<file path="src/rtl/memwb_stage.sv">
// memwb_stage: MEM/WB pipeline register with a load-capture queue.
// Data-cache responses (dhit/dload) are queued in a small circular FIFO.
// Load instructions drain that FIFO as they advance into writeback.
// Optional build macro: MEMWB_LOAD_BYPASS_EN. When it is defined, a load that
// finds the queue empty takes a same-cycle dload directly.
module memwb_stage #(
   parameter int PAY_W    = 96,
   parameter int CTRL_W   = 16,
   parameter int LOAD_W   = 32,
   parameter int LQ_DEPTH = 2,
   localparam int CNT_W   = $clog2(LQ_DEPTH + 1),
   localparam int PTR_W   = (LQ_DEPTH > 1) ? $clog2(LQ_DEPTH) : 1
) (
   input  logic              CLK,
   input  logic              nRST,
   input  logic              ihit,
   input  logic              stall,
   input  logic              flush,
   input  logic              in_valid,
   input  logic              in_isload,
   input  logic [CTRL_W-1:0] in_ctrl,
   input  logic [PAY_W-1:0]  in_pay,
   input  logic              dhit,
   input  logic [LOAD_W-1:0] dload,
   output logic              out_valid,
   output logic [CTRL_W-1:0] out_ctrl,
   output logic [PAY_W-1:0]  out_pay,
   output logic [LOAD_W-1:0] out_load,
   output logic [CNT_W-1:0]  lq_count,
   output logic              lq_full,
   output logic              lq_overflow,
   output logic              lq_underflow
);

   logic              valid_q, valid_d;
   logic [CTRL_W-1:0] ctrl_q, ctrl_d;
   logic [PAY_W-1:0]  pay_q, pay_d;
   logic [LOAD_W-1:0] load_q, load_d;
   logic [PTR_W-1:0]  rptr_q, rptr_d;
   logic [PTR_W-1:0]  wptr_q, wptr_d;
   logic [CNT_W-1:0]  count_q, count_d;
   logic              ovf_q, ovf_d;
   logic              unf_q, unf_d;
   logic [LOAD_W-1:0] mem_q [LQ_DEPTH];

   logic              adv;
   logic              lq_empty;
   logic              lq_full_w;
   logic              pop_req;
   logic              pop;
   logic              bypass;
   logic              push_req;
   logic              push;
   logic              ovf_set;
   logic              unf_set;
   logic [LOAD_W-1:0] head;

   // Pointer increment that wraps at LQ_DEPTH, so non-power-of-two depths work.
   function automatic logic [PTR_W-1:0] ptr_inc(input logic [PTR_W-1:0] p);
      if (p == PTR_W'(LQ_DEPTH - 1)) begin
         return '0;
      end
      return p + PTR_W'(1);
   endfunction

   assign adv       = ihit & ~stall;
   assign lq_empty  = (count_q == '0);
   assign lq_full_w = (count_q == CNT_W'(LQ_DEPTH));
   assign pop_req   = adv & in_valid & in_isload;
   assign pop       = pop_req & ~lq_empty & ~flush;
   assign head      = mem_q[rptr_q];

`ifdef MEMWB_LOAD_BYPASS_EN
   assign bypass    = pop_req & lq_empty & dhit & ~flush;
`else
   assign bypass    = 1'b0;
`endif

   // A full queue still accepts a push when the head leaves in the same cycle.
   assign push_req  = dhit & ~flush & ~bypass;
   assign push      = push_req & (~lq_full_w | pop);
   assign ovf_set   = push_req & lq_full_w & ~pop;
   assign unf_set   = pop_req & lq_empty & ~bypass & ~flush;

   // Next-state logic: flush wins, then advance; the queue runs independently of advance.
   always_comb begin
      valid_d = valid_q;
      ctrl_d  = ctrl_q;
      pay_d   = pay_q;
      load_d  = load_q;
      rptr_d  = rptr_q;
      wptr_d  = wptr_q;
      count_d = count_q;
      ovf_d   = ovf_q | ovf_set;
      unf_d   = unf_q | unf_set;
      if (flush) begin
         valid_d = 1'b0;
         ctrl_d  = '0;
         pay_d   = '0;
         load_d  = '0;
         rptr_d  = '0;
         wptr_d  = '0;
         count_d = '0;
      end else begin
         if (adv) begin
            valid_d = in_valid;
            ctrl_d  = in_ctrl;
            pay_d   = in_pay;
            if (pop) begin
               load_d = head;
            end else if (bypass) begin
               load_d = dload;
            end else if (!in_isload || unf_set) begin
               load_d = '0;
            end
         end
         if (pop) begin
            rptr_d = ptr_inc(rptr_q);
         end
         if (push) begin
            wptr_d = ptr_inc(wptr_q);
         end
         case ({push, pop})
            2'b10:   count_d = count_q + CNT_W'(1);
            2'b01:   count_d = count_q - CNT_W'(1);
            default: count_d = count_q;
         endcase
      end
   end

   // State registers with asynchronous active-low reset.
   always_ff @(posedge CLK or negedge nRST) begin
      if (!nRST) begin
         valid_q <= 1'b0;
         ctrl_q  <= '0;
         pay_q   <= '0;
         load_q  <= '0;
         rptr_q  <= '0;
         wptr_q  <= '0;
         count_q <= '0;
         ovf_q   <= 1'b0;
         unf_q   <= 1'b0;
      end else begin
         valid_q <= valid_d;
         ctrl_q  <= ctrl_d;
         pay_q   <= pay_d;
         load_q  <= load_d;
         rptr_q  <= rptr_d;
         wptr_q  <= wptr_d;
         count_q <= count_d;
         ovf_q   <= ovf_d;
         unf_q   <= unf_d;
      end
   end

   // Queue storage; contents are don't-care while the count says empty.
   always_ff @(posedge CLK) begin
      if (push) begin
         mem_q[wptr_q] <= dload;
      end
   end

   assign out_valid    = valid_q;
   assign out_ctrl     = ctrl_q;
   assign out_pay      = pay_q;
   assign out_load     = load_q;
   assign lq_count     = count_q;
   assign lq_full      = lq_full_w;
   assign lq_overflow  = ovf_q;
   assign lq_underflow = unf_q;

endmodule

</file>
<file path="config.mk">
export PLATFORM = asap7
export DESIGN_NAME = memwb_stage
export DESIGN_NICKNAME = d
export VERILOG_FILES = /design/src/rtl/memwb_stage.sv
export SDC_FILE = /design/constraint.sdc
export NUM_CORES = 1
export LEC_CHECK = 0
export ABC_AREA = 0
export BUFFER_PORTS_ARGS = -buffer_cell BUFx3_ASAP7_75t_R
export CORE_MARGIN = 2.5
export CORE_UTILIZATION = 31
export CORNER = BC
export DETAILED_ROUTE_END_ITERATION = 7
export GPL_TIMING_DRIVEN = 0
export PLACE_DENSITY_LB_ADDON = 0.1
export SLEW_MARGIN = 10
export SYNTH_ARGS = -nofsm -noshare
export SYNTH_HDL_FRONTEND = slang
export SYNTH_SLANG_ARGS = --single-unit
</file>
<file path="constraint.sdc">
# times in ps, capacitances in fF
create_clock -name CLK -period 290 [get_ports CLK]
set_input_delay 0 -clock CLK [delete_from_list [all_inputs] [get_ports CLK]]
set_output_delay 0 -clock CLK [all_outputs]
set_load 1 [all_outputs]
</file>
# After elaboration in Yosys (flattened, before gate mapping)

Memory sizes are Yosys's and may differ from the RTL's.
Cells that the tools add are included.

Register bits after elaboration: 151
Bits in writable memories: 64
Input bits: 152
Output and inout bits: 150
Memories kept: 1

Memories:

| name  | words | bits a word | rd ports | clocked after Yosys merged registers in | write ports | RTL line | RTL |
|---|---|---|---|---|---|---|---|
| mem_q | 2     | 32          | 1        | 0                                       | 1           | 44       | `logic [LOAD_W-1:0] mem_q [LQ_DEPTH];` |

$add $sub $neg: 4
Equality and inequality tests: 3
Mux-type cells: 28
Bitwise gates (word level): 19
Reduce and logical (&&, ||, !) cells: 9

Operators by type and width:

| operator              | count |
|---|---|
| $mux W96              | 2 |
| $mux W32              | 4 |
| $mux W16              | 2 |
| $mux W1               | 18 |
| $and A1 B1 Y1         | 11 |
| $reduce_bool A2 Y1    | 3 |
| $reduce_bool A3 Y1    | 2 |
| $not A1 Y1            | 5 |
| $eq A2 B2 Y1 const B  | 2 |
| $pmux W2 S2           | 1 |
| $or A1 B1 Y1          | 3 |
| $add A1 B1 Y1 const B | 2 |
| $add A2 B1 Y2 const B | 1 |
| $eq A2 B1 Y1 const B  | 1 |
| $logic_not A2 Y1      | 1 |
| $mux W2               | 1 |
| $reduce_and A2 Y1     | 1 |
| $sub A2 B1 Y2 const B | 1 |
| $logic_not A1 Y1      | 1 |
| $logic_or A1 B1 Y1    | 1 |

# Depth between registers and ports, before layout

Gate-level depths: netlist (run 1).

Depth after elaboration: 13
Gate-level depth with buffers: 6
Mapped depth without buffers: 4

# Worst setup path after synthesis (run 1)

Ideal clock, no wire load.

Path kind: reg-to-reg
Start: reg count_q[1] (netlist: lq_count[1])
End: reg load_q[10] (netlist: out_load[10])
Arrival time: 159.5 ps
Slack: 115.0 ps
Cell stages (with the launch flop): 6
Clock period less this slack: 175.0 ps
Cells stage by stage: DFFASRHQNx1 AND2x2 OR5x1 BUFx3 BUFx6f OAI22x1

Word-level cells in the longest chain between the ends: 7

Ends and longest elaborated chain:

| item                        | RTL line | RTL |
|---|---|---|
| from (decl)                 | 41       | `logic [CNT_W-1:0] count_q, count_d;` |
| from (signal assigned)      | 150      | `count_q <= count_d;` |
| $logic_not A2 Y1 *          | 67       | `assign lq_empty = (count_q == '0);` |
| $not A1 Y1                  | 70       | `assign pop = pop_req & ~lq_empty & ~flush;` |
| $and A1 B1 Y1 (2 in series) | 70       |  |
| $mux W32                    | 109      | `if (pop) begin` |
| $mux W32                    | 105      | `if (adv) begin` |
| $mux W32                    | 96       | `if (flush) begin` |
| to (signal assigned)        | 147      | `load_q <= load_d;` |
| to (decl)                   | 38       | `logic [LOAD_W-1:0] load_q, load_d;` |

Every way passes the cells marked *; elsewhere a longest branch is shown, timed or not. The select of a mux whose other input is x is not followed.
A chain may end at the register's enable or synchronous reset.

# Worst setup path in the final report (run 1)

Start: reg count_q[1] (netlist: lq_count[1])
End: out lq_full

Word-level cells in the longest chain between the ends: 1

Ends and longest elaborated chain:

| item         | RTL line | RTL |
|---|---|---|
| $eq A2 B2 Y1 | 68       | `assign lq_full_w = (count_q == CNT_W'(LQ_DEPTH));` |
| to (decl)    | 30       | `output logic lq_full,` |

No other way between the ends.

==> flow_metrics.py, run 1 <==
metrics = {
    "place": {
        "placedCellCount": 1478,
        "io_buffer_count": 300,
        "place_ws_ps": 96.8,
        "hpwl_mm": 3.25,
        "gp_congestion": 0.524,
    },
    "global_route": {
        "grt_max_degree": 49,
        "track_usage_pct": 7.71,
        "grt_pass1_vias": 10600,
        "grt_pass1_wl_mm": 6.49,
        "overflow": 0,
    },
    "finish": {
        "drive_gt1_share_pct": 59.8,
        "stdcell_count": 2195,
        "final_common_cell": "BUFx2",
        "nets": 2179,
        "mostFrequentLayoutCells": "BUFx2 (724), BUFx3 (306), INVx1 (218), DFFASRHQNx1 (151), TIEHIx1 (151)",
        "synthToLayoutAreaGrowth_pct": 70.9,
        "num_antenna_cells": 0,
    },
    "pwr": {
        "netSwitchingFraction_pct": 26.6,
        "p_comb_share_pct": 26.1,
        "pwr-share-clk_pct": 37.3,
        "p_int_w": 0.00212,
        "pwr_density_cell_nw_per_um2": 12600,
        "ir_drop_mv": 4.63,
        "seq_power_share_pct": 36.6,
        "p_switching_w": 0.000766,
        "leakagePower_nw": 125,
        "power_w": 0.00288,
    },
    "critical_path": {
        "startpoint_type": "flip-flop",
        "reg2reg_slack_ps": 74,
        "reg2reg_depth": 8,
        "crit-reg2reg-launch": "lq_count[1]$_DFFE_PN0P_",
        "crit_path_end": "lq_full",
        "crit_type": "flip-flop to primary output",
        "critPathMaxFanout": 10,
        "worst_setup_path_end_kind": "primary output",
        "r2r_end": "mem_q[0][4]$_DFFE_PP_",
        "critical_path_required_ps": 290,
        "crit_start": "lq_count[1]$_DFFE_PN0P_",
        "worstPathArrival_ps": 224,
    },
    "synthesis": {
        "synth_seq_cells": 215,
        "synthXorXnorAreaFrac_pct": 0,
        "synth.distinct_cells": 28,
        "yosys_warnings": 1,
        "yosys.area_share.adder_pct": 0,
        "yosysTopAreaCell": "DFFASRHQNx1",
        "yosys.area_share.simple_pct": 3.80,
        "netlist_area_um2": 134,
        "yosys.area.top_type_share_pct": 42.9,
        "synth_comb_area_leader": "compound AO/OA/AOI/OAI gates",
        "synthTopCellsByArea": "DFFASRHQNx1 (43%), DFFHQNx1 (14%), AO22x1 (11%), INVx1 (7.1%), OA211x2 (5.7%)",
        "postSynthCellCount": 873,
        "syn-mean-instance-area_um2": 0.153,
        "yosysSeqAreaShare_pct": 56.8,
        "synth_compound_area_share_pct": 27.8,
    },
    "clock_network": {
        "h-tree-depth": 1,
        "cts.sinks": 215,
        "root_buffer": "BUFx4",
        "clk_path_buf_depth": 3,
        "clkTransAtPathRegs_ps": 12,
        "cts_tree": "done",
        "postCtsResizedCells": 0,
        "numCtsBuffers": 27,
        "clock_latency_ps": 75,
    },
    "timing": {
        "slew_headroom_pct": 60.0,
        "maxSlewViolCount": 0,
        "tightest_slew_ps": 128,
        "period_minus_slack_ps": 224,
        "whs_ps": -26.4,
        "fmax_ghz": 4.46,
        "setup_viol": 0,
        "finalHoldViolCount": 79,
        "period_share_pct": 77.4,
        "finalClockSkew_ps": 4.91,
        "fin_ws_ps": 65.6,
        "setup_tns_ps": 0,
        "rsz0062_at_grt": "no",
    },
    "status": {
        "violations": "negative hold slack",
        "status": "finished with violations",
    },
    "route": {
        "post_drt_via_cell_ratio": 5.99,
        "num_vias": 13100,
        "postRouteAntennaNets": 0,
        "dr.pass1.iters": 4,
        "post_drt_wl_per_cell_um": 2.18,
        "drt_iter0_drc": 212,
        "wl_mm": 4.80,
        "drcViolationCount": 0,
    },
    "floorplanning": {
        "die_y_um": 25.8,
        "die_width_um": 25.8,
        "start_util_pct": 31.5,
        "io_pins": 302,
        "core_area_um2": 424,
        "rows": 76,
        "die_area_um2": 663,
    },
    "min_path": {
        "hold_class": "input port to flip-flop",
    },
    "flow_run": {
        "maxCapViolCount": 0,
    },
}
how the worst min path moves through the flow:
stage / start / end / slack, ps / cells after the start
CTS: in_pay[48] / out_pay[48]$_DFFE_PN0P_ / -65 / 2
finish: in_pay[15] / out_pay[15]$_DFFE_PN0P_ / -26 / 5
detailed placement: nRST / out_pay[3]$_DFFE_PN0P_ / 11 / 1
global route: in_pay[89] / out_pay[89]$_DFFE_PN0P_ / -31 / 5
global placement: in_pay[38] / out_pay[38]$_DFFE_PN0P_ / 15 / 2
floorplan: nRST / lq_count[0]$_DFFE_PN0P_ / -17 / 0
stage by stage:
step	hold slack, ps	cell area [um2]	utilization, %
floorplan	-16.9	140	-
global placement	14.5	171	40.2
detailed placement	11.1	172	40.5
CTS	-64.5	201	47.5
global route	-31.4	228	53.8
finish	-26.4	228	53.8
cell families (layout without fill, tap and decap cells):
family / Yosys count / in the layout
buffers and inverters: 286 / 1306
AO/OA/AOI/OAI: 317 / 317
flip-flops: 215 / 215
other: 1 / 151
AND/OR/NAND/NOR: 54 / 54
critical path: stages, from the launching register on:
cell and delay [ps]:
DFFASRHQNx1 56, INVx2 16, NAND2x1 24, BUFx2 28, INVx1 9, BUFx3 14
what timing repair did:
action                                  in CTS  in global routing
endpoints found under the hold margin      355                215
hold buffers                               305                367
endpoints found under the setup margin       0                  0
setup buffers                                0                  0
sequential cells by signal (all words and copies together) (netlist names):
name	count
rptr_q	1
out_load	32
lq_count	2
wptr_q	1
out_ctrl	16
lq_overflow	1
out_pay	96
lq_underflow	1
mem_q	64
out_valid	1
cells in the mapped netlist:
| master | n |
|---|---|
| OAI22x1 | 32 |
| BUFx6f | 11 |
| OR5x1 | 2 |
| AO22x1 | 112 |
| AO21x1 | 70 |
| AND2x2 | 33 |
| BUFx3 | 7 |
| OR2x2 | 3 |
| OA211x2 | 65 |
| DFFASRHQNx1 | 151 |
| AND4x1 | 5 |
| AND3x1 | 4 |
| OR4x1 | 1 |
| AO21x2 | 30 |
| NAND2x1 | 2 |
| OAI21x1 | 4 |
| INVx1 | 218 |
| BUFx2 | 47 |
| DFFHQNx1 | 64 |
| OA21x2 | 2 |
| TIEHIx1 | 1 |
| AND5x2 | 1 |
| AOI21x1 | 1 |
| INVx2 | 2 |
| BUFx4f | 1 |
| OR3x1 | 1 |
| AOI221x1 | 1 |
| NOR2x1 | 2 |
area by class of cell:
| cell class | instances | area [um2] |
|---|---|---|
| Fill cell | 2243 | 196 |
| Timing Repair Buffer | 975 | 76.2 |
| Sequential cell | 215 | 75.9 |
| Multi-Input combinational cell | 371 | 42.2 |
| Inverter | 220 | 9.65 |
| Clock buffer | 44 | 7.38 |
| Tie cell | 151 | 6.60 |
| Buffer | 66 | 5.76 |
| Tap cell | 152 | 4.43 |
| Clock inverter | 1 | 0.0729 |
power by group through the flow:
stage | clock (W) | combinational (W) | sequential, W
final | 0.00108 | 0.000754 | 0.00105
after global routing | 0.00113 | 0.000790 | 0.00106
after CTS | 0.00110 | 0.000611 | 0.00105
after detailed placement | 0 | 0.000518 | 0.00108
after global placement | 0 | 0.000512 | 0.00108
after floorplan | 0 | 0.000341 | 0.00107
routing by layer:
metal / routed length [um] / vias up / global-route usage [%]
M6: 0 / 0 / 0
M2: 1740 / 7049 / 16.9
M4: 589 / 234 / 4.04
M3: 2180 / 800 / 14.0
M5: 284 / 2 / 3.15
M1: - / 5057 / -
M7: 0 / - / 0
Note: power is estimated with default switching activity, not from simulation.
==> run 2: changes to the inputs <==
- clock period: 290 -> 190 ps (I/O delays scaled with it)
==> run 2 against run 1 <==
  * The run still ends with negative hold slack unresolved
  * Clock power is 52% higher
  * First-iteration DRC count is 7.1% higher
  * Power is 51% higher
  * Final area is 0.66% higher
  * Routed wire length is 1.6% higher
  * Sequential share of layout area is 0.22 points lower
==> flow_metrics.py, run 2 (synthesis gave the netlist of run 1 again) <==
metrics = {
    "status": {
        "status": "finished with violations",
        "violations": "negative hold slack",
    },
    "timing": {
        "period_share_pct": 97.0,
        "setup_viol": 0,
        "period_minus_slack_ps": 184,
        "fmax_ghz": 5.42,
        "finalClockSkew_ps": 4.80,
        "finalHoldViolCount": 62,
        "maxSlewViolCount": 0,
        "whs_ps": -25.9,
        "tightest_slew_ps": 127,
        "slew_headroom_pct": 60.4,
    },
    "finish": {
        "num_antenna_cells": 0,
        "drive_gt1_share_pct": 60.2,
        "mostFrequentLayoutCells": "BUFx2 (730), BUFx3 (313), INVx1 (218), DFFASRHQNx1 (151), TIEHIx1 (151)",
        "synthToLayoutAreaGrowth_pct": 72.0,
        "final_common_cell": "BUFx2",
        "seqCellArea_um2": 75.9,
        "nFillCells": 2223,
        "final_area_um2": 230,
        "largest_reg_flops": 96,
        "nets": 2194,
        "multi_input_area_um2": 42.3,
    },
    "critical_path": {
        "startpoint_type": "flip-flop",
        "cpMaxStageDelayCell": "DFFASRHQNx1",
        "cp_cell_sequence": "BUFx3 > AND2x2 > OR5x1 > BUFx6f > BUFx6f > OAI22x1",
        "crit_type": "flip-flop to flip-flop",
        "critical_path_required_ps": 250,
        "reg2reg_slack_ps": 6,
        "worstPathArrival_ps": 244,
        "slowest_delay_ps": 46,
        "cp_common_cell": "BUFx6f",
        "critPathMaxFanout": 10,
        "worst_setup_path_end_kind": "flip-flop",
    },
    "route": {
        "post_drt_wl_per_cell_um": 2.20,
        "drt_iter0_drc": 227,
        "wl_mm": 4.87,
        "num_vias": 13300,
        "dr.pass1.iters": 4,
        "post_drt_via_cell_ratio": 6.01,
        "drcViolationCount": 0,
        "postRouteAntennaNets": 0,
    },
    "place": {
        "gp_congestion": 0.524,
        "hpwl_mm": 3.25,
        "placed_area_um2": 172,
        "io_buffer_count": 300,
    },
    "clock_network": {
        "numCtsBuffers": 27,
        "h-tree-depth": 1,
        "clk_path_buf_depth": 3,
        "root_buffer": "BUFx4",
        "clock_latency_ps": 75,
        "cts.sinks": 215,
        "clkTransAtPathRegs_ps": 12,
        "cts_tree": "done",
    },
    "pwr": {
        "p_switching_w": 0.00116,
        "netSwitchingFraction_pct": 26.6,
        "p_int_w": 0.00320,
        "ir_drop_mv": 6.74,
        "seq_power_share_pct": 36.8,
        "pwr_density_cell_nw_per_um2": 19000,
        "power_w": 0.00437,
        "p_comb_share_pct": 25.5,
        "leakagePower_nw": 126,
        "pwr-share-clk_pct": 37.7,
    },
    "floorplanning": {
        "io_pins": 302,
        "die_y_um": 25.8,
        "start_util_pct": 31.5,
        "die_area_um2": 663,
        "die_width_um": 25.8,
        "core_area_um2": 424,
        "rows": 76,
    },
    "global_route": {
        "grt_pass1_wl_mm": 6.51,
        "grt_pass1_vias": 10700,
        "overflow": 0,
        "grt_max_degree": 49,
        "track_usage_pct": 7.72,
    },
    "min_path": {
        "hold_class": "input port to flip-flop",
    },
    "flow_run": {
        "maxCapViolCount": 0,
    },
}
-- run 2: power by group through the flow --
stage / sequential, W / combinational, W / clock [W]
floorplan: 0.00163 / 0.000520 / 0
global placement: 0.00164 / 0.000782 / 0
detailed placement: 0.00164 / 0.000791 / 0
CTS: 0.00161 / 0.000940 / 0.00167
global route: 0.00162 / 0.00117 / 0.00173
finish: 0.00161 / 0.00111 / 0.00164
-- run 2: path summary, 6_finish.rpt --
path,start,to,depth (start not counted)
max,lq_count[1]$_DFFE_PN0P_,out_load[17]$_DFFE_PN0P_,6
min,in_pay[15],out_pay[15]$_DFFE_PN0P_,5
max reg2reg,lq_count[1]$_DFFE_PN0P_,out_load[17]$_DFFE_PN0P_,6
min reg2reg,out_load[8]$_DFFE_PN0P_,out_load[8]$_DFFE_PN0P_,1
max in group asynchronous,nRST,out_load[19]$_DFFE_PN0P_,8
min in group asynchronous,nRST,out_pay[9]$_DFFE_PN0P_,6
-- run 2: layout make-up --
type,count,area share (%)
plain buffers,66,2.61
clock buffers,44,3.21
clock inverters,1,0.0317
inverters,220,4.20
multi-input cells,371,18.4
flip-flops and latches,215,33.0
well taps,152,1.93
tie cells,151,2.88
repair buffers,990,33.7
-- run 2: repair_timing --
action / 4_1_cts / 5_1_grt
pin swaps: 1 / 3
endpoints found under the hold margin: 355 / 215
gates cloned: 0 / 0
setup buffers: 5 / 3
resized for setup: 7 / 0
hold buffers: 308 / 371
endpoints found under the setup margin: 40 / 22
-- run 2: worst max-delay path, delay by kind of cell (launching register included) --
kind	cells	cell delay (ps)
compound gates	1	15
buf+inv	3	54
flops	1	46
simple gates	2	46
-- run 2: stage by stage --
stage	instances	hold slack [ps]	setup WS (ps)	util [%]	TNS, ps
6_report	2210	-25.9	5.64	54.1	0
5_1_grt	2210	-30.6	-0.118	54.1	-0.118
4_1_cts	1836	-64.5	1.43	47.7	0
3_5_place_dp	1478	11.1	-3.21	40.5	-65.5
3_3_place_gp	1475	14.5	-3.49	40.2	-76.2
2_1_floorplan	1023	-16.9	15.0	-	0
-- run 2: per-layer routing --
layer | wire [um] | GRT usage (%) | vias to the layer above
M7 | 0 | 0 | -
M6 | 0 | 0 | 0
M5 | 295 | 3.16 | 2
M4 | 607 | 4.04 | 235
M3 | 2200 | 14.0 | 834
M2 | 1770 | 16.9 | 7126
M1 | - | - | 5087
==> run 3: changes to the inputs <==
- CORE_MARGIN: 2.5 -> 1
- GPL_TIMING_DRIVEN: 0 -> default
==> run 3 against run 2 <==
  * The run still ends with negative hold slack unresolved
  * Worst hold slack better by 0.52 ps
  * First-iteration DRC count up 40%
  * Clock power down 11%
  * Combinational power about the same
  * Maximum frequency down 2.1%
  * Final cell count down 1.5%
  * Count of clock-buffer cells in the layout up 2
  * Register-to-register slack worse by 4 ps
  * Largest power group is now registers
==> flow_metrics.py, run 3 (synthesis gave the netlist of run 1 again) <==
metrics = {
    "route": {
        "postRouteAntennaNets": 0,
        "post_drt_wl_per_cell_um": 1.97,
        "m4_length_um": 478,
        "wl_mm": 4.29,
        "dr.pass1.iters": 4,
        "drt_iter0_drc": 317,
        "wl_m2_mm": 1.60,
        "drcViolationCount": 0,
        "num_vias": 12900,
        "dr_wl_m3_mm": 2.01,
        "post_drt_via_cell_ratio": 5.95,
    },
    "floorplanning": {
        "core_area_um2": 424,
        "die_area_um2": 518,
        "io_pins": 302,
        "rows": 76,
        "die_y_um": 22.8,
        "start_util_pct": 31.5,
        "die_width_um": 22.8,
    },
    "timing": {
        "period_minus_slack_ps": 188,
        "rsz0062_at_grt": "yes",
        "setup_viol": 0,
        "setup_tns_ps": 0,
        "whs_ps": -25.4,
        "slew_headroom_pct": 67.6,
        "maxSlewViolCount": 0,
        "period_share_pct": 99.1,
        "finalClockSkew_ps": 5.13,
        "finalHoldViolCount": 67,
        "fmax_ghz": 5.31,
        "tightest_slew_ps": 104,
    },
    "critical_path": {
        "critical_path_required_ps": 247,
        "cp_common_cell": "BUFx6f",
        "cp_cell_sequence": "BUFx3 > AND2x2 > OR5x1 > BUFx6f > BUFx6f > OAI22x1",
        "reg2reg_depth": 6,
        "reg2reg_slack_ps": 2,
        "cpMaxStageDelayCell": "DFFASRHQNx1",
        "r2r_end": "out_load[31]$_DFFE_PN0P_",
        "critPathMaxFanout": 6,
        "crit-reg2reg-launch": "lq_count[0]$_DFFE_PN0P_",
        "crit_type": "flip-flop to flip-flop",
        "path_buf_inv": 3,
        "worst_setup_path_end_kind": "flip-flop",
        "crit_family": "buffers and inverters",
        "startpoint_type": "flip-flop",
        "slowest_delay_ps": 50,
        "worstPathArrival_ps": 246,
    },
    "pwr": {
        "ir_drop_mv": 5.61,
        "leakagePower_nw": 124,
        "pwr_density_cell_nw_per_um2": 18400,
    },
    "clock_network": {
        "h-tree-depth": 1,
        "cts_tree": "done",
        "numCtsBuffers": 27,
        "cts.sinks": 215,
        "clock_latency_ps": 75,
        "clkTransAtPathRegs_ps": 12,
        "root_buffer": "BUFx4",
        "clk_path_buf_depth": 3,
    },
    "place": {
        "placedCellCount": 1453,
        "hpwl_mm": 2.71,
        "io_buffer_count": 301,
        "gp_congestion": 0.558,
    },
    "min_path": {
        "hold_class": "input port to flip-flop",
        "holdPathEnd": "out_pay[14]$_DFFE_PN0P_",
        "min_from": "in_pay[14]",
        "holdPathStages": 5,
    },
    "global_route": {
        "grt_pass1_wl_mm": 5.95,
        "grt_max_degree": 68,
        "grt_pass1_vias": 10600,
        "track_usage_pct": 8.97,
        "overflow": 0,
    },
    "finish": {
        "seqCellArea_um2": 75.9,
        "num_antenna_cells": 0,
        "nets": 2158,
        "drive_gt1_share_pct": 59.6,
        "synthToLayoutAreaGrowth_pct": 69.6,
        "largest_reg_flops": 96,
        "final_common_cell": "BUFx2",
        "nFillCells": 2233,
        "stdcell_count": 2177,
        "multi_input_area_um2": 42.3,
        "mostFrequentLayoutCells": "BUFx2 (678), BUFx3 (331), INVx1 (217), DFFASRHQNx1 (151), TIEHIx1 (151)",
    },
    "status": {
        "status": "finished with violations",
        "violations": "negative hold slack",
    },
    "flow_run": {
        "maxCapViolCount": 0,
    },
}
[run 3: how the worst max path moves through the flow]
stage                       startpoint                        to  slack, ps  cells past startpoint
2_1_floorplan  lq_count[1]$_DFFE_PN0P_  out_load[10]$_DFFE_PN0P_         15                      5
3_3_place_gp   lq_count[1]$_DFFE_PN0P_  out_load[21]$_DFFE_PN0P_         17                      5
3_5_place_dp   lq_count[1]$_DFFE_PN0P_  out_load[22]$_DFFE_PN0P_         15                      5
4_1_cts        lq_count[0]$_DFFE_PN0P_               lq_count[0]        0.4                      4
5_1_grt        lq_count[0]$_DFFE_PN0P_               lq_count[0]         -3                      4
6_report       lq_count[0]$_DFFE_PN0P_  out_load[31]$_DFFE_PN0P_          2                      6
[run 3: area by class of cell]
type | count | area share, %
clock buffers | 46 | 2.85
clock inverters | 2 | 0.0515
inverters | 220 | 4.28
multi-input cells | 371 | 18.7
flip-flops and latches | 215 | 33.5
well taps | 152 | 1.96
tie cells | 151 | 2.92
repair buffers | 1020 | 35.8
[run 3: worst register-to-register path, delay by kind of cell, from the launching register on]
kind                   cells  stage delay (ps)
AND/OR/NAND/NOR            2               48
AO/OA/AOI/OAI              1               11
flip-flops                 1               50
buffers and inverters      3               62
[run 3: layer usage]
| layer | vias to the layer above | part of all wire (%) | global-route usage, % |
|---|---|---|---|
| M7 | - | 0 | 0 |
| M6 | 0 | 0 | 0 |
| M5 | 0 | 4.8 | 2.81 |
| M4 | 206 | 11 | 2.84 |
| M3 | 849 | 47 | 17.2 |
| M2 | 6870 | 37 | 21.3 |
| M1 | 5018 | - | - |
[run 3: where the power goes]
group | switching [W] | internal (W)
Combinational | 0.000432 | 0.000663
Sequential | 0.0000892 | 0.00152
Clock | 0.000623 | 0.000834
Total | 0.00114 | 0.00302
[run 3: repair_timing]
action                     CTS  global route
setup endpoints to repair    1            25
gates cloned                 1             1
pin swaps                    2             5
hold buffers               303           365
hold endpoints to repair   366           215
setup buffers                3             3
gates resized for setup      7             2
[run 3: metrics by stage]
stage	setup slack, ps	total power [W]	area (um2)	utilization (%)
after global placement	17.3	0.00242	170	40.1
after floorplan	15.0	0.00215	140	-
after detailed placement	15.2	0.00242	170	40.1
after global routing	-2.75	0.00432	226	53.4
final	1.73	0.00417	226	53.4
after CTS	0.412	0.00401	199	47.0
